## src/rtl/weight_fetch_sequencer_pkg.sv

```systemverilog
// Shared definitions for the weight fetch sequencer.
//   fetch_state_t : controller state encoding (IDLE/FETCH/DRAIN)
//   FIFO_DEPTH    : entries in the read-return skid FIFO
package weight_fetch_sequencer_pkg;

    typedef enum logic [1:0] {
        IDLE  = 2'd0,
        FETCH = 2'd1,
        DRAIN = 2'd2
    } fetch_state_t;

    localparam int FIFO_DEPTH       = 2;
    localparam int FIFO_COUNT_WIDTH = $clog2(FIFO_DEPTH + 1);

endpackage

```

## src/rtl/weight_fetch_sequencer_skid_fifo.sv

```systemverilog
// Two-entry FIFO holding {last, data} for rows returned by the weight memory.
// Ports:
//   clk, rst         clock, asynchronous active-low reset
//   push, push_data, push_last   write one entry
//   pop              remove the head entry
//   flush            synchronous clear (wins over push/pop)
//   count            current occupancy
//   head_data, head_last         head entry contents
module weight_skid_fifo
    import weight_fetch_sequencer_pkg::*;
#(
    parameter int DATA_WIDTH = 64
) (
    input  logic                        clk,
    input  logic                        rst,
    input  logic                        push,
    input  logic [DATA_WIDTH-1:0]       push_data,
    input  logic                        push_last,
    input  logic                        pop,
    input  logic                        flush,
    output logic [FIFO_COUNT_WIDTH-1:0] count,
    output logic [DATA_WIDTH-1:0]       head_data,
    output logic                        head_last
);

    logic [DATA_WIDTH:0] entry_q [FIFO_DEPTH];
    // Single-bit pointers are enough because the FIFO is exactly two deep.
    logic                rd_ptr_q;
    logic                wr_ptr_q;

    always_ff @(posedge clk or negedge rst) begin
        if (!rst) begin
            for (int i = 0; i < FIFO_DEPTH; i++) begin
                entry_q[i] <= '0;
            end
            rd_ptr_q <= 1'b0;
            wr_ptr_q <= 1'b0;
            count    <= '0;
        end else if (flush) begin
            rd_ptr_q <= 1'b0;
            wr_ptr_q <= 1'b0;
            count    <= '0;
        end else begin
            // Push+pop while full writes the slot being vacated this cycle.
            if (push) begin
                entry_q[wr_ptr_q] <= {push_last, push_data};
                wr_ptr_q          <= ~wr_ptr_q;
            end
            if (pop) begin
                rd_ptr_q <= ~rd_ptr_q;
            end
            count <= count + {{(FIFO_COUNT_WIDTH-1){1'b0}}, push}
                           - {{(FIFO_COUNT_WIDTH-1){1'b0}}, pop};
        end
    end

    assign head_data = entry_q[rd_ptr_q][DATA_WIDTH-1:0];
    assign head_last = entry_q[rd_ptr_q][DATA_WIDTH];

endmodule

```

## src/rtl/weight_fetch_sequencer.sv

```systemverilog
// Read-side sequencer for the weight memory: walks a programmed row range,
// absorbs the 1-cycle read latency and streams rows to the PE array.
// Ports:
//   clk, rst                    clock, asynchronous active-low reset
//   start, start_address, num_rows   fetch request (sampled in IDLE)
//   abort                       synchronous flush back to IDLE
//   global_power_down           blocks new reads while high
//   busy, done                  status; done pulses once per fetch/abort
//   weight_control_*            memory read port (never writes)
//   weight_data_out             memory read data, 1 cycle after chip select
//   out_valid/out_ready/out_data/out_last   row stream
//
// state | meaning
// IDLE  | waiting for start
// FETCH | issuing reads while rows remain
// DRAIN | all reads issued, emptying in-flight read and FIFO
module weight_fetch_sequencer
    import weight_fetch_sequencer_pkg::*;
#(
    parameter  int WEIGHT_WORD_BIT_WIDTH = 64,
    parameter  int WEIGHT_ROWS           = 32,
    localparam int WEIGHT_ADDRESS_WIDTH  = $clog2(WEIGHT_ROWS),
    localparam int COUNT_WIDTH           = $clog2(WEIGHT_ROWS + 1)
) (
    input  logic                             clk,
    input  logic                             rst,
    input  logic                             start,
    input  logic [WEIGHT_ADDRESS_WIDTH-1:0]  start_address,
    input  logic [COUNT_WIDTH-1:0]           num_rows,
    input  logic                             abort,
    input  logic                             global_power_down,
    output logic                             busy,
    output logic                             done,
    output logic                             weight_control_chip_select,
    output logic                             weight_control_write_enable,
    output logic [WEIGHT_ADDRESS_WIDTH-1:0]  weight_control_address,
    input  logic [WEIGHT_WORD_BIT_WIDTH-1:0] weight_data_out,
    output logic                             out_valid,
    input  logic                             out_ready,
    output logic [WEIGHT_WORD_BIT_WIDTH-1:0] out_data,
    output logic                             out_last
);

    fetch_state_t                     state_q, state_d;
    logic [WEIGHT_ADDRESS_WIDTH-1:0]  rd_addr_q, rd_addr_d;
    logic [COUNT_WIDTH-1:0]           remaining_q, remaining_d;
    logic                             in_flight_q;
    logic                             in_flight_last_q;
    logic                             done_q, done_d;

    logic [FIFO_COUNT_WIDTH-1:0]      fifo_count;
    logic [FIFO_COUNT_WIDTH-1:0]      fifo_count_next;
    logic [WEIGHT_WORD_BIT_WIDTH-1:0] head_data;
    logic                             head_last;
    logic                             fifo_empty;
    logic                             fifo_push;
    logic                             fifo_pop;
    logic                             beat;
    logic                             issue;
    logic                             drained;
    logic [2:0]                       occupancy;

    assign fifo_empty = (fifo_count == '0);

    // With the FIFO empty the returning word is presented directly, so the
    // first row is visible in the same cycle it comes back from memory.
    assign out_valid = !fifo_empty || in_flight_q;
    assign out_data  = !fifo_empty ? head_data
                     : (in_flight_q ? weight_data_out : '0);
    assign out_last  = !fifo_empty ? head_last : (in_flight_q && in_flight_last_q);

    assign beat      = out_valid && out_ready;
    assign fifo_pop  = beat && !fifo_empty;
    assign fifo_push = in_flight_q && !abort && !(fifo_empty && beat);

    // Credit: buffered rows plus the read in flight, minus this cycle's beat.
    assign occupancy = {1'b0, fifo_count} + {2'b00, in_flight_q} - {2'b00, beat};

    assign issue = (state_q == FETCH) && (remaining_q != '0) && !global_power_down
                   && !abort && (occupancy < 3'd2);

    assign fifo_count_next = fifo_count
                             + {{(FIFO_COUNT_WIDTH-1){1'b0}}, fifo_push}
                             - {{(FIFO_COUNT_WIDTH-1){1'b0}}, fifo_pop};
    assign drained = (fifo_count_next == '0);

    assign weight_control_chip_select  = issue;
    assign weight_control_address      = issue ? rd_addr_q : '0;
    assign weight_control_write_enable = 1'b0;

    assign busy = (state_q != IDLE);
    assign done = done_q;

    always_comb begin
        state_d     = state_q;
        rd_addr_d   = rd_addr_q;
        remaining_d = remaining_q;
        done_d      = 1'b0;

        if (issue) begin
            rd_addr_d   = (rd_addr_q == WEIGHT_ADDRESS_WIDTH'(WEIGHT_ROWS - 1))
                          ? '0 : rd_addr_q + 1'b1;
            remaining_d = remaining_q - 1'b1;
        end

        case (state_q)
            IDLE: begin
                if (abort) begin
                    done_d = 1'b1;
                end else if (start) begin
                    if (num_rows != '0) begin
                        state_d     = FETCH;
                        rd_addr_d   = start_address;
                        remaining_d = num_rows;
                    end else begin
                        done_d = 1'b1;
                    end
                end
            end
            FETCH: begin
                if (abort) begin
                    state_d = IDLE;
                    done_d  = 1'b1;
                end else if (issue && remaining_q == COUNT_WIDTH'(1)) begin
                    state_d = DRAIN;
                end
            end
            DRAIN: begin
                if (abort || drained) begin
                    state_d = IDLE;
                    done_d  = 1'b1;
                end
            end
            default: state_d = IDLE;
        endcase
    end

    always_ff @(posedge clk or negedge rst) begin
        if (!rst) begin
            state_q          <= IDLE;
            rd_addr_q        <= '0;
            remaining_q      <= '0;
            in_flight_q      <= 1'b0;
            in_flight_last_q <= 1'b0;
            done_q           <= 1'b0;
        end else begin
            state_q     <= state_d;
            rd_addr_q   <= rd_addr_d;
            remaining_q <= remaining_d;
            in_flight_q <= issue;
            done_q      <= done_d;
            if (issue) begin
                in_flight_last_q <= (remaining_q == COUNT_WIDTH'(1));
            end
        end
    end

    weight_skid_fifo #(
        .DATA_WIDTH (WEIGHT_WORD_BIT_WIDTH)
    ) u_skid_fifo (
        .clk       (clk),
        .rst       (rst),
        .push      (fifo_push),
        .push_data (weight_data_out),
        .push_last (in_flight_last_q),
        .pop       (fifo_pop),
        .flush     (abort),
        .count     (fifo_count),
        .head_data (head_data),
        .head_last (head_last)
    );

endmodule

```

## config.mk

```make
export PLATFORM = asap7
export DESIGN_NAME = weight_fetch_sequencer
export DESIGN_NICKNAME = d
export VERILOG_FILES = /design/src/rtl/weight_fetch_sequencer_pkg.sv /design/src/rtl/weight_fetch_sequencer_skid_fifo.sv /design/src/rtl/weight_fetch_sequencer.sv
export SDC_FILE = /design/constraint.sdc
export NUM_CORES = 1
export LEC_CHECK = 0
export ABC_AREA = 1
export BUFFER_PORTS_ARGS = -buffer_cell BUFx2_ASAP7_75t_R
export CAP_MARGIN = 20
export CELL_PAD_IN_SITES_DETAIL_PLACEMENT = 1
export CELL_PAD_IN_SITES_GLOBAL_PLACEMENT = 2
export CORE_MARGIN = 1
export CORE_UTILIZATION = 35
export CORNER = TC
export CTS_CLUSTER_SIZE = 16
export DETAILED_ROUTE_END_ITERATION = 12
export MAX_ROUTING_LAYER = M5
export PLACE_DENSITY = 0.84
export SYNTH_ARGS = -nofsm -noshare
export SYNTH_HDL_FRONTEND = slang
export SYNTH_SLANG_ARGS = --single-unit
export TNS_END_PERCENT = 10
```

## constraint.sdc

```tcl
# times in ps, capacitances in fF
create_clock -name clk -period 290 [get_ports clk]
set_input_delay 58 -clock clk [delete_from_list [all_inputs] [get_ports clk]]
set_output_delay 58 -clock clk [all_outputs]
set_load 1 [all_outputs]
```

## asap7_excerpts/config.mk

```make
# From asap7/config.mk (excerpt)
# A value set with ?= is a default, which the design's own settings replace.
export DONT_USE_CELLS          = *x1p*_ASAP7* *xp*_ASAP7*
export DONT_USE_CELLS          += SDF* ICG*
export IO_PLACER_H             ?= M4
export IO_PLACER_V             ?= M5
export MIN_ROUTING_LAYER       ?= M2
export MIN_CLK_ROUTING_LAYER   ?= M4
export MAX_ROUTING_LAYER       ?= M7
```

## asap7_excerpts/tech.lef

```lef
# From asap7/lef/asap7_tech_1x_201209.lef (excerpt)
LAYER M1
  TYPE ROUTING ;
  DIRECTION VERTICAL ;
  PITCH 0.036 ;
  WIDTH 0.018 ;
END M1
LAYER M2
  TYPE ROUTING ;
  DIRECTION HORIZONTAL ;
  WIDTH 0.018 ;
  PITCH 0.045 0.036 ;
END M2
LAYER M3
  TYPE ROUTING ;
  DIRECTION VERTICAL ;
  PITCH 0.036 ;
  WIDTH 0.018 ;
END M3
LAYER M4
  TYPE ROUTING ;
  DIRECTION HORIZONTAL ;
  PITCH 0.048 ;
  WIDTH 0.024 ;
END M4
LAYER M5
  TYPE ROUTING ;
  DIRECTION VERTICAL ;
  PITCH 0.048 ;
  WIDTH 0.024 ;
END M5
LAYER M6
  TYPE ROUTING ;
  DIRECTION HORIZONTAL ;
  PITCH 0.064 ;
  WIDTH 0.032 ;
END M6
LAYER M7
  TYPE ROUTING ;
  DIRECTION VERTICAL ;
  PITCH 0.064 ;
  WIDTH 0.032 ;
  TYPE ROUTING ;
  DIRECTION VERTICAL ;
END M7
# From asap7/lef/asap7sc7p5t_28_R_1x_220121a.lef (excerpt)
SITE asap7sc7p5t
  CLASS CORE ;
  SIZE 0.054 BY 0.270 ;
END asap7sc7p5t
```

## asap7_excerpts/setRC.tcl

```tcl
# From asap7/setRC.tcl (excerpt)
# Resistance in kohm and capacitance in fF, per um of wire. Final timing uses extracted values instead.
set_layer_rc -layer M2 -resistance 4.62311E-02 -capacitance 1.84542E-01
set_layer_rc -layer M3 -resistance 3.63251E-02 -capacitance 1.53955E-01
set_layer_rc -layer M4 -resistance 2.03083E-02 -capacitance 1.89434E-01
set_layer_rc -layer M5 -resistance 1.93005E-02 -capacitance 1.71593E-01
set_layer_rc -layer M6 -resistance 1.18619E-02 -capacitance 1.76146E-01
set_layer_rc -layer M7 -resistance 1.25311E-02 -capacitance 1.47030E-01
set_wire_rc -signal -resistance 3.23151E-02 -capacitance 1.73323E-01
set_wire_rc -clock -resistance 5.13971E-02 -capacitance 1.44549E-01
```

## asap7_excerpts/cells.lib

```liberty
/* Parts of the Liberty data used for synthesis and timing (excerpt, values as in the source).
   Cells: for some kinds of gate, the type with the most instances after synthesis of run 1. Some
   cells of the worst setup path after layout of run 1 are included. Delay tables are given for some
   arcs of that path. All files have the units and conditions of the first. Other cells, attributes
   and tables are omitted. */
/* asap7/lib/NLDM/asap7sc7p5t_AO_RVT_TT_nldm_211120.lib.gz */
library (asap7sc7p5t_AO_RVT_TT_nldm_211120) {
  delay_model : table_lookup;
  capacitive_load_unit (1,ff);
  leakage_power_unit : "1pW";
  time_unit : "1ps";
  voltage_unit : "1V";
  input_threshold_pct_fall : 50;
  input_threshold_pct_rise : 50;
  nom_temperature : 25;
  nom_voltage : 0.7;
  output_threshold_pct_fall : 50;
  output_threshold_pct_rise : 50;
  slew_lower_threshold_pct_fall : 10;
  slew_lower_threshold_pct_rise : 10;
  slew_upper_threshold_pct_fall : 90;
  slew_upper_threshold_pct_rise : 90;
  operating_conditions (PVT_0P7V_25C) {
    process : 1;
    temperature : 25;
    voltage : 0.7;
  }
  cell (AO21x1_ASAP7_75t_R) {
    area : 0.08748;
    leakage_power () {
      value : 121.333;
    }
    pin (Y) {
      direction : output;
      function : "(A1 * A2) + (B)";
    }
    pin (A1) {
      direction : input;
      capacitance : 0.556025;
      rise_capacitance : 0.556025;
      fall_capacitance : 0.547479;
    }
    pin (A2) {
      direction : input;
      capacitance : 0.57002;
      rise_capacitance : 0.57002;
      fall_capacitance : 0.56961;
    }
    pin (B) {
      direction : input;
      capacitance : 0.570737;
      rise_capacitance : 0.56451;
      fall_capacitance : 0.570737;
    }
  }
}
/* asap7/lib/NLDM/asap7sc7p5t_INVBUF_RVT_TT_nldm_220122.lib.gz */
library (asap7sc7p5t_INVBUF_RVT_TT_nldm_211120) {
  lu_table_template (delay_template_7x7_x1) {
    variable_1 : input_net_transition;
    variable_2 : total_output_net_capacitance;
  }
  cell (BUFx12f_ASAP7_75t_R) {
    area : 0.26244;
    pin (Y) {
      direction : output;
      function : "A";
      timing () {
        related_pin : "A";
        timing_sense : positive_unate;
        timing_type : combinational;
        cell_rise (delay_template_7x7_x1) {
          index_1 ("5, 10, 20, 40, 80, 160, 320");
          index_2 ("5.76, 11.52, 23.04, 46.08, 92.16, 184.32, 368.64");
          values ( \
            "15.1862, 17.7752, 22.2719, 30.6077, 46.8387, 79.0733, 143.455", \
            "16.961, 19.547, 24.0485, 32.4115, 48.6556, 80.9249, 145.258", \
            "20.194, 22.7676, 27.2723, 35.6106, 51.8465, 84.1, 148.491", \
            "25.062, 27.7024, 32.2982, 40.6709, 56.8764, 89.1262, 153.534", \
            "31.7529, 34.5034, 39.1339, 47.5545, 63.868, 96.2138, 160.479", \
            "40.5799, 43.5814, 48.4611, 56.9025, 73.1442, 105.411, 169.9", \
            "51.7309, 55.1891, 60.4784, 69.1332, 85.4139, 117.54, 181.874" \
          );
        }
      }
    }
    pin (A) {
      direction : input;
      capacitance : 2.34288;
      rise_capacitance : 2.34288;
      fall_capacitance : 2.34141;
    }
  }
  cell (INVx2_ASAP7_75t_R) {
    area : 0.05832;
    pin (Y) {
      direction : output;
      function : "!A";
      timing () {
        related_pin : "A";
        timing_sense : negative_unate;
        timing_type : combinational;
        cell_rise (delay_template_7x7_x1) {
          index_1 ("5, 10, 20, 40, 80, 160, 320");
          index_2 ("1.44, 2.88, 5.76, 11.52, 23.04, 46.08, 92.16");
          values ( \
            "6.49347, 9.41474, 15.2047, 26.5584, 49.3146, 94.8683, 185.85", \
            "8.27935, 11.1874, 16.9408, 28.3718, 51.0889, 96.5722, 187.521", \
            "11.0707, 14.8192, 20.7805, 32.1129, 54.7735, 100.292, 191.147", \
            "14.8689, 20.0835, 27.8112, 39.6002, 62.1793, 107.58, 198.812", \
            "20.0249, 27.2426, 38.1003, 53.869, 77.4781, 122.866, 213.88", \
            "27.0267, 36.9854, 52.263, 74.0819, 105.708, 153.744, 243.782", \
            "36.7686, 50.5268, 71.2707, 101.886, 145.512, 209.626, 305.512" \
          );
        }
      }
    }
    pin (A) {
      direction : input;
      capacitance : 1.19281;
      rise_capacitance : 1.19281;
      fall_capacitance : 1.19161;
    }
  }
}
/* asap7/lib/NLDM/asap7sc7p5t_SEQ_RVT_TT_nldm_220123.lib */
library (asap7sc7p5t_SEQ_RVT_TT_nldm_220123) {
  cell (DFFASRHQNx1_ASAP7_75t_R) {
    area : 0.37908;
    leakage_power () {
      value : 288.555;
    }
    pin (QN) {
      direction : output;
      function : "IQN";
    }
    pin (CLK) {
      direction : input;
      capacitance : 0.462899;
      rise_capacitance : 0.462899;
      fall_capacitance : 0.461096;
    }
    pin (D) {
      direction : input;
      capacitance : 0.561679;
      rise_capacitance : 0.561679;
      fall_capacitance : 0.558755;
    }
    pin (RESETN) {
      direction : input;
      capacitance : 0.73979;
      rise_capacitance : 0.73979;
      fall_capacitance : 0.737324;
    }
    pin (SETN) {
      direction : input;
      capacitance : 1.07945;
      rise_capacitance : 1.07724;
      fall_capacitance : 1.07945;
    }
    ff (IQN,IQNN) {
      clear : "!SETN";
      clocked_on : "CLK";
      next_state : "!D";
      preset : "!RESETN";
    }
  }
}
/* asap7/lib/NLDM/asap7sc7p5t_SIMPLE_RVT_TT_nldm_211120.lib.gz */
library (asap7sc7p5t_SIMPLE_RVT_TT_nldm_211120) {
  cell (NAND2x1_ASAP7_75t_R) {
    area : 0.08748;
    leakage_power () {
      value : 91.2355;
    }
    pin (Y) {
      direction : output;
      function : "(!A) + (!B)";
    }
    pin (A) {
      direction : input;
      capacitance : 0.990183;
      rise_capacitance : 0.990183;
      fall_capacitance : 0.953971;
    }
    pin (B) {
      direction : input;
      capacitance : 0.990331;
      rise_capacitance : 0.988843;
      fall_capacitance : 0.990331;
    }
  }
  cell (NOR2x1_ASAP7_75t_R) {
    area : 0.08748;
    leakage_power () {
      value : 82.0628;
    }
    pin (Y) {
      direction : output;
      function : "(!A * !B)";
    }
    pin (A) {
      direction : input;
      capacitance : 1.00136;
      rise_capacitance : 0.963743;
      fall_capacitance : 1.00136;
    }
    pin (B) {
      direction : input;
      capacitance : 1.01718;
      rise_capacitance : 1.01718;
      fall_capacitance : 1.01471;
    }
  }
}
```

# Yosys cells after proc, flatten, opt, wreduce, memory -nomap -nowiden
# Cells that the tools add are included.
[totals]
register_bits = 150
in_bits = 81
out_inout_bits = 75
wordCells = 102
[op_classes]
reduce_logical = 28
eq_ne = 9
addsub = 6
n_bitwise = 5
mux = 39
order_cmp = 4
[ops]
columns = ["op", "count"]
rows = [
  ["$mux W65", 4],
  ["$bwmux W130", 1],
  ["$mux W64", 2],
  ["$demux W65 S1", 1],
  ["$mux W5", 7],
  ["$mux W6", 5],
  ["$mux W2", 7],
  ["$logic_and A1 B1 Y1", 12],
  ["$reduce_bool A6 Y1", 2],
  ["$mux W1", 10],
  ["$ne A2 B2 Y1 const B", 4],
  ["$eq A6 B1 Y1 const B", 1],
  ["$logic_not A2 Y1", 3],
  ["$pmux W2 S3", 1],
  ["$reduce_bool A2 Y1", 3],
  ["$sub A6 B1 Y6 const B", 1],
  ["$add A5 B1 Y5 const B", 1],
  ["$eq A5 B5 Y1 const B", 1],
  ["$reduce_and A5 Y1", 1],
  ["$ge A2 B2 Y1 const B", 2],
  ["$logic_not A1 Y1", 4],
  ["$not A1 Y2", 2],
  ["$add A2 B1 Y3", 1],
  ["$lt A3 B2 Y1 const B", 1],
  ["11 further kinds", 14],
]

# Longest topological paths before layout
# Gate-level depths: netlist of run 1.
[logic_depth]
depth_word = 13
mapped_depth = 9
mapped_depth_nobuf = 8

# Hierarchy
# A second synthesis of run 1 with hierarchy kept.
[unflattened]
cells_unflattened = 897
hier_area_um2 = 131.162
[modules_own_cells]
columns = ["mod", "instances", "cells_each", "area_each_um2", "seq_area_each_um2"]
rows = [
  ["weight_skid_fifo", 1, 593, 98.736, 50.797],
  ["weight_fetch_sequencer", 1, 304, 32.426, 6.065],
]

# Worst setup path before layout of run 1
# No wires, ideal clock.
[synth_timing]
path_kind = "register to output"
from = "register remaining_q[0]"
to = "output port weight_control_address[0]"
path_buffers = 1
required_ps = 232.0
setup_slack_ps = 4.1
stages_incl_launch_ff = 7
arrival_time_ps = 227.9
cell_sequence = "DFFASRHQNx1 NAND2x1 NOR3x1 NOR2x1 NAND2x2 BUFx6f NOR2x1"
[synth_via]
elab_chain_len = 6
[synth_rtl]
columns = ["element", "line_no", "rtl"]
rows = [
  ["from (decl)", "weight_fetch_sequencer.sv:46", "logic [COUNT_WIDTH-1:0] remaining_q, remaining_d;"],
  ["from (signal assigned)", "weight_fetch_sequencer.sv:149", "remaining_q <= remaining_d;"],
  ["$reduce_bool A6 Y1", "weight_fetch_sequencer.sv:79", "assign issue = (state_q == FETCH) && (remaining_q != '0) && !global_power_down"],
  ["$logic_and A1 B1 Y1 (2 in series)", "weight_fetch_sequencer.sv:79", ""],
  ["$logic_and A1 B1 Y1 (2 in series)", "weight_fetch_sequencer.sv:80", "&& !abort && (occupancy < 3'd2);"],
  ["$mux W5", "weight_fetch_sequencer.sv:88", "assign weight_control_address = issue ? rd_addr_q : '0;"],
  ["to (decl)", "weight_fetch_sequencer.sv:36", "output logic [WEIGHT_ADDRESS_WIDTH-1:0] weight_control_address,"],
]
# No other way between the ends.

# Worst setup path after layout of run 1
[layout_timing]
from = "register in_flight_q"
to = "output port out_data[32]"
[layout_via]
elab_chain_len = 2
[layout_rtl]
columns = ["element", "line_no", "rtl"]
rows = [
  ["from (decl)", "weight_fetch_sequencer.sv:47", "logic in_flight_q;"],
  ["from (signal assigned)", "weight_fetch_sequencer.sv:150", "in_flight_q <= issue;"],
  ["$mux W64", "weight_fetch_sequencer.sv:69", ": (in_flight_q ? weight_data_out : '0);"],
  ["$mux W64", "weight_fetch_sequencer.sv:68", "assign out_data = !fifo_empty ? head_data"],
  ["to (decl)", "weight_fetch_sequencer.sv:40", "output logic [WEIGHT_WORD_BIT_WIDTH-1:0] out_data,"],
]
# No other way between the ends.

# Cells and area after synthesis of run 1, for the excerpt's cell types
[synth_cell_usage]
columns = ["cell_type", "count", "total_area_um2"]
rows = [
  ["DFFASRHQNx1", 150, 56.862],
  ["AO21x1", 132, 11.547],
  ["NOR2x1", 92, 8.048],
  ["NAND2x1", 79, 6.911],
  ["BUFx12f", 5, 1.312],
  ["INVx2", 3, 0.175],
  ["other types (26)", 411, 39.497],
  ["total", 872, 124.353],
]

# Cell delays on the worst setup path of the routed design of run 1
# Loads are pin plus wire capacitance. Wire resistance can move a delay away from a plain table lookup.
[layout_path_start]
path_kind = "register to output"
launch_clk_at_ps = 84.8
[layout_arcs]
columns = ["cell_type", "arc", "edges", "input_wire_delay_ps", "input_slew_ps", "load_cap_fF", "arc_delay_ps"]
rows = [
  ["DFFASRHQNx1", "CLK -> QN", "rise -> fall", 0.0, 17.0, 1.31, 61.1],
  ["BUFx6f", "A -> Y", "fall -> fall", 0.1, 26.3, 6.26, 25.5],
  ["INVx2", "A -> Y", "fall -> rise", 0.4, 12.6, 4.86, 16.0],
  ["BUFx12f", "A -> Y", "rise -> rise", 0.3, 24.7, 28.98, 24.1],
  ["AND3x1", "B -> Y", "rise -> rise", 15.5, 55.6, 0.96, 33.8],
  ["AO21x1", "B -> Y", "rise -> rise", 0.2, 15.7, 0.77, 17.4],
  ["BUFx3", "A -> Y", "rise -> rise", 0.0, 11.6, 1.19, 17.2],
]
[layout_capture]
arrival_time_ps = 296.5
required_ps = 232.0
setup_slack_ps = -64.5

==> results of run 1 <==
## synthesized netlist by cell type (all sizes together)
cell	number
AND2	75
AND3	66
AO21	132
AOI21	66
AOI22	4
BUF	67
DFFASRHQN	150
INV	26
NAND2	81
NAND3	3
NOR2	93
NOR3	3
OA21	69
OA211	1
OAI21	20
OAI22	2
OR2	1
OR3	3
OR4	1
TIEHI	1
TIELO	1
XNOR2	2
XOR2	5
## power groups by stage
| stage | clock network, W | logic, W | registers, W |
|---|---|---|---|
| final | 0.000565 | 0.000713 | 0.000872 |
| after global placement | 0 | 0.000678 | 0.000882 |
| after detailed placement | 0 | 0.000683 | 0.000884 |
| after CTS | 0.000572 | 0.000710 | 0.000873 |
| after floorplan | 0 | 0.000566 | 0.000873 |
| after global routing | 0.000591 | 0.000754 | 0.000882 |
## kinds of logic (layout without fill, tap and decap cells)
logic type,after synthesis,in the layout
DFF,150,150
xor gates and xnor gates,7,7
other,2,151
and+or+nand+nor,326,326
AOI/OAI and AO/OA,294,294
buffers and inverters,93,357
## sequential cells by signal (all words and copies together) (netlist names)
| register | flops |
|---|---|
| u_skid_fifo.entry_q | 130 |
| remaining_q | 6 |
| rd_addr_q | 5 |
| state_q | 2 |
| u_skid_fifo.count | 2 |
| done | 1 |
| in_flight_last_q | 1 |
| in_flight_q | 1 |
| u_skid_fifo.rd_ptr_q | 1 |
| u_skid_fifo.wr_ptr_q | 1 |
## through the flow
stage                     hold WS [ps]  cell area, um2  cells
after floorplan                   36.8             131   1021
after CTS                         4.74             159   1415
after detailed placement          62.5             147   1304
final                             1.73             161   1423
after global placement            62.8             147   1304
after global routing             0.736             161   1423
## final cells by class
type	instances	area, um2	area share, %
Clock buffer	22	4.23	2.62
Clock inverter	9	0.802	0.497
Inverter	26	1.34	0.831
Multi-Input combinational cell	627	60.2	37.3
Sequential cell	150	56.9	35.2
Tap cell	138	4.02	2.49
Tie cell	151	6.60	4.09
Timing Repair Buffer	300	27.3	16.9
## final timing paths
kind	depth (start not counted)	to	slack [ps]
worst max-delay path	6	out_data[32]	-65
worst min-delay path	2	u_skid_fifo.entry_q[96]	2
worst max register to register	8	u_skid_fifo.entry_q[102]	-18
worst min register to register	1	rd_addr_q[2]	62
max in group asynchronous	3	u_skid_fifo.entry_q[112]	165
min in group clk	4	rd_addr_q[0]	7
## routing by layer
metal	GRT usage (%)	part of all wire, %	wire, um
M2	20.1	42	1250
M5	1.92	2.6	76
M4	1.89	6.3	186
M6	-	0	0
M3	16.8	49	1440
M7	-	0	0
## what timing repair did
item,CTS,global route
pin swaps,5,10
cloned,0,2
resized for setup,44,31
setup buffers,5,6
setup endpoints to repair,76,177
hold buffers,75,0
hold endpoints to repair,150,0
## worst max-delay path: stages, from the launching register on
cell and delay (ps):
DFFASRHQNx1 61, BUFx6f 26, INVx2 16, BUFx12f 24, AND3x1 34, AO21x1 17
BUFx3 17
==> impl_metrics.yaml, run 1 <==
critical_path:
  critical_path_data_required_time_ps: 232
  worst_r2r_startpoint: "in_flight_q"
  crit_path_end_kind: "output pin"
  timing.critical_path.from_type: "flop"
  arrival_ps: 297
  startpoint: "in_flight_q"
  worst-setup-path-type: "reg -> out"
  critPathMaxFanout: 35
die:
  chipWidth_um: 20.8
  core_area_um2: 350
  core.rowCount: 69
  floorplan.die_area_um2: 435
  floorplan.initialDensity_pct: 35.5
  die-height_um: 20.8
  io-pin-count: 156
power_and_ir_drop:
  report.power.total_w: 0.00215
  total_leakage_power_nw: 136
  intPower_w: 0.00149
  power.density_nw_per_um2: 13300
  max-vdd-ir-drop_v: 0.00412
  switching_share_pct: 30.8
  share_comb_of_total_power_pct: 33.2
  power_share_of_the_sequential_group_pct: 40.6
  pwr-share-clk_pct: 26.3
  net-switching-power_w: 0.000662
sta:
  setup_viol: 156
  final.period_utilization_pct: 122
  period_needed_ps: 355
  tightest_slew_ps: 162
  clock-skew-final_ps: 5.50
  max_slew_margin_pct: 49.4
  final.setup.worst_slack_ps: -64.5
  timing.final.hold_violations: 0
  drv_slew: 0
  finalSetupTns_ps: -5029
  grt_setup_unrepaired: "true"
  max_freq_ghz: 2.82
flow_run:
  cap_viol_max_count: 0
detailed_routing:
  wl_per_cell_um: 2.08
  drtAntennaViolNets: 0
  detailedRoute.firstPassIterationCount: 4
  drt_first_iter_violations: 168
  viasPerCell: 6.61
  finalWirelength_um: 2960
  dr_total_vias: 9412
  drcViolationCount: 0
yosys:
  synthSimpleGateAreaFrac_pct: 23.5
  synth_cell_type_count: 32
  synth.avg_cell_area_um2: 0.143
  area_fraction_in_compound_gates_after_synthesis_pct: 23.8
  synth_top_cell_by_area: "DFFASRHQNx1"
  largest_family_of_logic_cells_by_synthesized_area: "compound AO/OA/AOI/OAI gates"
  syn-cell-area_um2: 124
  synth_seq_cells: 150
  yosysSeqAreaShare_pct: 45.7
  synth_xor_area_share_pct: 0.903
  synth_top_cells_by_area: "DFFASRHQNx1, AO21x1, NOR2x1, AOI21x1, OA21x2"
  synth_top_cell_area_share_pct: 45.7
  synth.yosys.warnings: 1
  syn_inst: 872
  synth_adder_area_share_pct: 0
final_layout:
  final.fill_count: 2306
  finalNetCount: 1354
  finish.utilization_pct: 46.1
  commonest_non_fill_non_tap_cells_in_the_layout: "BUFx2, DFFASRHQNx1, TIEHIx1"
  layout.cells.most_common: "BUFx2"
  area.growth.synth_to_final_pct: 29.8
  post_route_cells_drive_above_1_share_pct: 38.7
  num_antenna_cells: 0
clocking:
  cts_sinks: 150
  cts_tree: "built"
  tritoncts.num_buffers: 17
  worst_skew_pair.late_latency_ps: 85
  htreeDepth: 4
  clockBufferDepth: 2
  path_clk_slew_ps: 17
  ctsRootBufferMaster: "BUFx4"
min_path:
  holdCritPathClass: "in -> async"
placement:
  place.gp.congestion: 0.576
  dp.final_hpwl_um: 2020
  io_buffers: 154
  dp_slack_ps: 5.67
global_routing:
  globalRouteOverflowTotal: 0
  grt_max_degree: 63
  grt_first_pass_wirelength_um: 4680
  total_routing_usage_reported_by_global_routing_pct: 10.9
  first_global_vias: 9181
status:
  run_status: "complete, but fails checks"
  failing_checks: "setup timing"
Power figures use the tool's default switching activity.
==> run 2, diff against run 1 <==
--- a/config.mk
+++ b/config.mk
@@ -13,6 +13,7 @@
 export CORE_MARGIN = 1
 export CORE_UTILIZATION = 35
 export CORNER = TC
+export CTS_BUF_LIST = BUFx2_ASAP7_75t_R
 export CTS_CLUSTER_SIZE = 16
 export DETAILED_ROUTE_END_ITERATION = 12
 export MAX_ROUTING_LAYER = M5
@@ -20,4 +21,3 @@
 export SYNTH_ARGS = -nofsm -noshare
 export SYNTH_HDL_FRONTEND = slang
 export SYNTH_SLANG_ARGS = --single-unit
-export TNS_END_PERCENT = 10
==> impl_metrics.yaml, run 2 (synthesis results as in run 1) <==
status:
  run_status: "complete, but fails checks"
  failing_checks: "setup timing"
die:
  chipWidth_um: 20.8
  core.rowCount: 69
  floorplan.die_area_um2: 435
  core_area_um2: 350
  die-height_um: 20.8
  io-pin-count: 156
  floorplan.initialDensity_pct: 35.5
clocking:
  cts_sinks: 150
  tritoncts.num_buffers: 17
  worst_skew_pair.late_latency_ps: 86
  path_clk_slew_ps: 41
  clockBufferDepth: 2
  htreeDepth: 4
  cts_tree: "built"
  ctsRootBufferMaster: "BUFx2"
detailed_routing:
  wl_per_cell_um: 2.24
  dr_total_vias: 10300
  viasPerCell: 6.65
  drtAntennaViolNets: 0
  finalWirelength_um: 3470
  detailedRoute.firstPassIterationCount: 4
  drcViolationCount: 0
  drt_first_iter_violations: 143
global_routing:
  gr-usage-m4_pct: 2.10
  m3_usage_pct: 17.4
  total_routing_usage_reported_by_global_routing_pct: 11.3
  grt_first_pass_wirelength_um: 4850
  grt_max_degree: 63
  grt.m2_usage_pct: 20.8
  first_global_vias: 9445
  globalRouteOverflowTotal: 0
  grt.busiest_layer: "M2"
critical_path:
  worst_r2r_startpoint: "in_flight_q"
  worst-r2r-cell-count: 9
  worst_path_max_delay_cell: "DFFASRHQNx1"
  critical_path_data_required_time_ps: 232
  timing.critical_path.from_type: "flop"
  crit_path_end_kind: "output pin"
  cp_cell_sequence: "AND2x6 -> BUFx12f -> AND3x1 -> AO21x1 -> BUFx3"
  critPathMaxFanout: 26
  reg2reg_setup_slack_ps: -17
  arrival_ps: 310
  timing.critical_path.slowest_cell_delay_ps: 81
  reg_to_reg_endpoint: "u_skid_fifo.entry_q[99]"
  worst-setup-path-type: "reg -> out"
sta:
  finalSetupTns_ps: -5906
  timing.final.hold_violations: 0
  drv_slew: 0
  grt_setup_unrepaired: "true"
  clock-skew-final_ps: 8.11
  max_freq_ghz: 2.72
  final.period_utilization_pct: 127
  max_slew_margin_pct: 47.2
  final.setup.worst_slack_ps: -78.1
  tightest_slew_ps: 169
  setup_viol: 189
  period_needed_ps: 368
power_and_ir_drop:
  max-vdd-ir-drop_v: 0.00293
  total_leakage_power_nw: 166
  power.density_nw_per_um2: 11100
placement:
  dp.final_hpwl_um: 2020
  place.gp.congestion: 0.576
  io_buffers: 154
final_layout:
  finish.utilization_pct: 50.7
  registers.top_by_ff_count: "u_skid_fifo.entry_q"
  layout.cells.most_common: "BUFx2"
  largest_register_ffs: 130
  commonest_non_fill_non_tap_cells_in_the_layout: "BUFx2, DFFASRHQNx1, TIEHIx1"
  reg.largest.list: "u_skid_fifo.entry_q (130), remaining_q (6), rd_addr_q (5)"
  num_antenna_cells: 0
  area.growth.synth_to_final_pct: 42.9
  finalNetCount: 1478
  post_route_cells_drive_above_1_share_pct: 49.0
flow_run:
  cap_viol_max_count: 0
min_path:
  hold_path_cells: 3
  hold_path_startpoint: "weight_data_out[32]"
  worst_hold_path.endpoint: "u_skid_fifo.entry_q[97]"
  holdCritPathClass: "in -> reg"
[run 2: metrics by stage]
| step | hold WS [ps] | instance area (um2) | power, W | setup slack [ps] | cells |
|---|---|---|---|---|---|
| 6_report | 10.6 | 178 | 0.00197 | -78.1 | 1547 |
| 3_3_place_gp | 62.8 | 147 | 0.00156 | 4.85 | 1304 |
| 4_1_cts | 0.0756 | 161 | 0.00190 | -76.4 | 1450 |
| 3_5_place_dp | 62.5 | 147 | 0.00157 | 5.67 | 1304 |
| 5_1_grt | 0.817 | 178 | 0.00205 | -97.8 | 1547 |
| 2_1_floorplan | 36.8 | 131 | 0.00144 | 4.14 | 1021 |
[run 2: layer usage]
| metal | vias to the layer above | wire, um |
|---|---|---|
| M3 | 562 | 1720 |
| M6 | 0 | 0 |
| M4 | 90 | 286 |
| M5 | 0 | 81 |
| M7 | - | 0 |
| M2 | 5831 | 1390 |
| M1 | 3809 | - |
[run 2: worst max-delay path, delay by kind of cell (launching register included)]
kind	cells	cell delay, ps
AO/OA/AOI/OAI	1	22
buffers and inverters	2	42
flip-flops	1	81
AND/OR/NAND/NOR	2	67
[run 2: cell type report]
class	instances	area, um2
clock inverters	13	1.04
repair buffers	423	41.5
inverters	26	1.57
well taps	138	4.02
clock buffers	18	1.31
flip-flops and latches	150	56.9
fillers	2388	172
multi-input cells	628	64.7
tie cells	151	6.60
[run 2: worst max-delay path by stage]
stage               slack [ps]                         to            startpoint
finish                     -78               out_data[30]  u_skid_fifo.count[0]
CTS                        -76  weight_control_address[4]  u_skid_fifo.count[0]
floorplan                    4  weight_control_address[0]        remaining_q[0]
global placement             5               out_data[39]  u_skid_fifo.rd_ptr_q
global route               -98               out_data[18]  u_skid_fifo.count[0]
detailed placement           6                out_data[1]  u_skid_fifo.count[0]
[run 2: repair_timing]
item                                   4_1_cts  5_1_grt
endpoints found under the hold margin      181      118
setup buffers                               16       14
pin swaps                                    8       21
hold buffers                                94       64
setup endpoints to repair                  113      200
gates resized for setup                     85      149
cloned                                       6       21
[run 2: where the power goes]
part           total [W]  internal, W  switching, W  leakage, nW
Clock           0.000316    0.0000818      0.000234         2.38
Sequential      0.000884     0.000754      0.000130         27.9
Combinational   0.000774     0.000461      0.000314          135
Total            0.00197      0.00130      0.000678          166
==> run 3, diff against run 2 <==
--- a/config.mk
+++ b/config.mk
@@ -14,10 +14,10 @@
 export CORE_UTILIZATION = 35
 export CORNER = TC
 export CTS_BUF_LIST = BUFx2_ASAP7_75t_R
-export CTS_CLUSTER_SIZE = 16
 export DETAILED_ROUTE_END_ITERATION = 12
 export MAX_ROUTING_LAYER = M5
 export PLACE_DENSITY = 0.84
+export RECOVER_POWER = 50
 export SYNTH_ARGS = -nofsm -noshare
 export SYNTH_HDL_FRONTEND = slang
 export SYNTH_SLANG_ARGS = --single-unit
==> impl_metrics.yaml, run 3 (synthesis results as in run 1) <==
die:
  die-height_um: 20.8
  io-pin-count: 156
  floorplan.die_area_um2: 435
  core.rowCount: 69
  core_area_um2: 350
  floorplan.initialDensity_pct: 35.5
  chipWidth_um: 20.8
critical_path:
  worst_path_max_delay_cell: "DFFASRHQNx1"
  timing.critical_path.slowest_cell_delay_ps: 81
  arrival_ps: 311
  worst-setup-path-type: "reg -> out"
  critPathMaxFanout: 26
  cp_cell_sequence: "AND2x6 -> BUFx12f -> AND3x1 -> AO21x1 -> BUFx3"
  worst-r2r-cell-count: 9
  worst_r2r_startpoint: "in_flight_q"
  crit_path_end_kind: "output pin"
  reg2reg_setup_slack_ps: -18
  critical_path_data_required_time_ps: 232
  timing.critical_path.from_type: "flop"
  reg_to_reg_endpoint: "u_skid_fifo.entry_q[99]"
min_path:
  holdCritPathClass: "in -> reg"
  worst_hold_path.endpoint: "u_skid_fifo.entry_q[97]"
  hold_path_startpoint: "weight_data_out[32]"
  hold_path_cells: 3
sta:
  drv_slew: 0
  max_freq_ghz: 2.71
  grt_setup_unrepaired: "true"
  clock-skew-final_ps: 8.01
  setup_viol: 189
  timing.final.hold_violations: 0
  final.period_utilization_pct: 127
  max_slew_margin_pct: 19.8
  tightest_slew_ps: 257
  period_needed_ps: 369
  final.setup.worst_slack_ps: -79.4
detailed_routing:
  route.layer.m2.wl_um: 1390
  routed-wl-m4_um: 283
  drcViolationCount: 0
  dr_total_vias: 10300
  detailedRoute.firstPassIterationCount: 3
  finalWirelength_um: 3480
  wl_per_cell_um: 2.25
  drtAntennaViolNets: 0
  viasPerCell: 6.67
  m3RoutedLength_um: 1720
  drt_first_iter_violations: 152
final_layout:
  layout.cells.most_common: "BUFx2"
  final.fill_count: 2390
  area.growth.synth_to_final_pct: 42.7
  reg.largest.list: "u_skid_fifo.entry_q (130), remaining_q (6), rd_addr_q (5)"
  multi_input_combinational_cell_area_um2: 64.7
  registers.top_by_ff_count: "u_skid_fifo.entry_q"
  regArea_um2: 56.9
  post_route_cells_drive_above_1_share_pct: 49.0
  finalNetCount: 1478
  largest_register_ffs: 130
  num_antenna_cells: 0
  commonest_non_fill_non_tap_cells_in_the_layout: "BUFx2, DFFASRHQNx1, TIEHIx1"
  stdcell_area_um2: 177
flow_run:
  cap_viol_max_count: 0
power_and_ir_drop:
  total_leakage_power_nw: 165
  power.density_nw_per_um2: 11100
  share_comb_of_total_power_pct: 39.2
  switching_share_pct: 34.4
  intPower_w: 0.00130
  report.power.total_w: 0.00197
  net-switching-power_w: 0.000678
  power_share_of_the_sequential_group_pct: 44.8
  max-vdd-ir-drop_v: 0.00293
  pwr-share-clk_pct: 16.0
status:
  failing_checks: "setup timing"
  run_status: "complete, but fails checks"
clocking:
  worst_skew_pair.late_latency_ps: 86
  cts_tree: "built"
  ctsRootBufferMaster: "BUFx2"
  htreeDepth: 4
  tritoncts.num_buffers: 17
  cts_sinks: 150
  clockBufferDepth: 2
  path_clk_slew_ps: 41
placement:
  io_buffers: 154
  place.gp.congestion: 0.576
  placed_cell_area_um2: 147
  dp.final_hpwl_um: 2020
global_routing:
  first_global_vias: 9445
  grt_max_degree: 63
  total_routing_usage_reported_by_global_routing_pct: 11.3
  globalRouteOverflowTotal: 0
  grt_first_pass_wirelength_um: 4850
==> run 3: cell count changes in the layout (fill, tap and decap cells not counted) <==
cell	delta
BUFx3	-1
BUFx6f	-2
BUFx4	-1
BUFx2	+4
==> run 3: power by group through the flow <==
stage          Clock (W)  Combinational, W  Sequential (W)
2_1_floorplan          0          0.000566        0.000873
3_3_place_gp           0          0.000678        0.000882
3_5_place_dp           0          0.000683        0.000884
4_1_cts         0.000321          0.000717        0.000865
5_1_grt         0.000340          0.000814        0.000894
6_report        0.000316          0.000774        0.000884
==> run 3: what timing repair did <==
item | 4_1_cts | 5_1_grt
gates resized for setup | 85 | 149
hold buffers | 94 | 64
hold endpoints to repair | 181 | 118
endpoints found under the setup margin | 113 | 200
setup buffers | 16 | 14
gates cloned | 6 | 21
pin swaps | 8 | 21
==> run 3: cell type report <==
cell class	count	area share [%]
clock buffers	18	0.739
repair buffers	423	23.3
well taps	138	2.27
tie cells	151	3.72
multi-input cells	628	36.5
flip-flops and latches	150	32.0
inverters	26	0.887
clock inverters	13	0.583
==> run 3: worst max-delay path by stage <==
stage | start | to | slack [ps] | cells after the start
floorplan | remaining_q[0] | weight_control_address[0] | 4 | 6
global placement | u_skid_fifo.rd_ptr_q | out_data[39] | 5 | 6
detailed placement | u_skid_fifo.count[0] | out_data[1] | 6 | 5
CTS | u_skid_fifo.count[0] | weight_control_address[4] | -76 | 6
global route | u_skid_fifo.count[0] | out_data[18] | -98 | 5
finish | u_skid_fifo.count[0] | out_data[23] | -79 | 5
==> run 3: routing by layer <==
layer | vias up | share of wire, % | global-route usage (%)
M1 | 3809 | - | -
M2 | 5868 | 40 | 20.8
M3 | 558 | 49 | 17.4
M4 | 88 | 8.1 | 2.10
M5 | 0 | 2.3 | 2.06
M6 | 0 | 0 | -
M7 | - | 0 | -
==> run 3: worst max-delay path: cells and delay by family, from the launching register on <==
family                 cells  cell delay, ps
AND/OR/NAND/NOR            2              66
flip-flops                 1              81
buffers and inverters      2              44
AO/OA/AOI/OAI              1              24
==> run 3: metrics by stage <==
step                hold slack, ps  TNS [ps]  setup slack [ps]  cells  utilization, %
finish                        10.6     -5909             -79.4   1547            50.7
global route                 0.817     -8138             -97.8   1547            50.7
CTS                         0.0756     -5064             -76.4   1450            45.9
detailed placement            62.5         0              5.67   1304            41.9
global placement              62.8         0              4.85   1304            41.9
floorplan                     36.8         0              4.14   1021               -
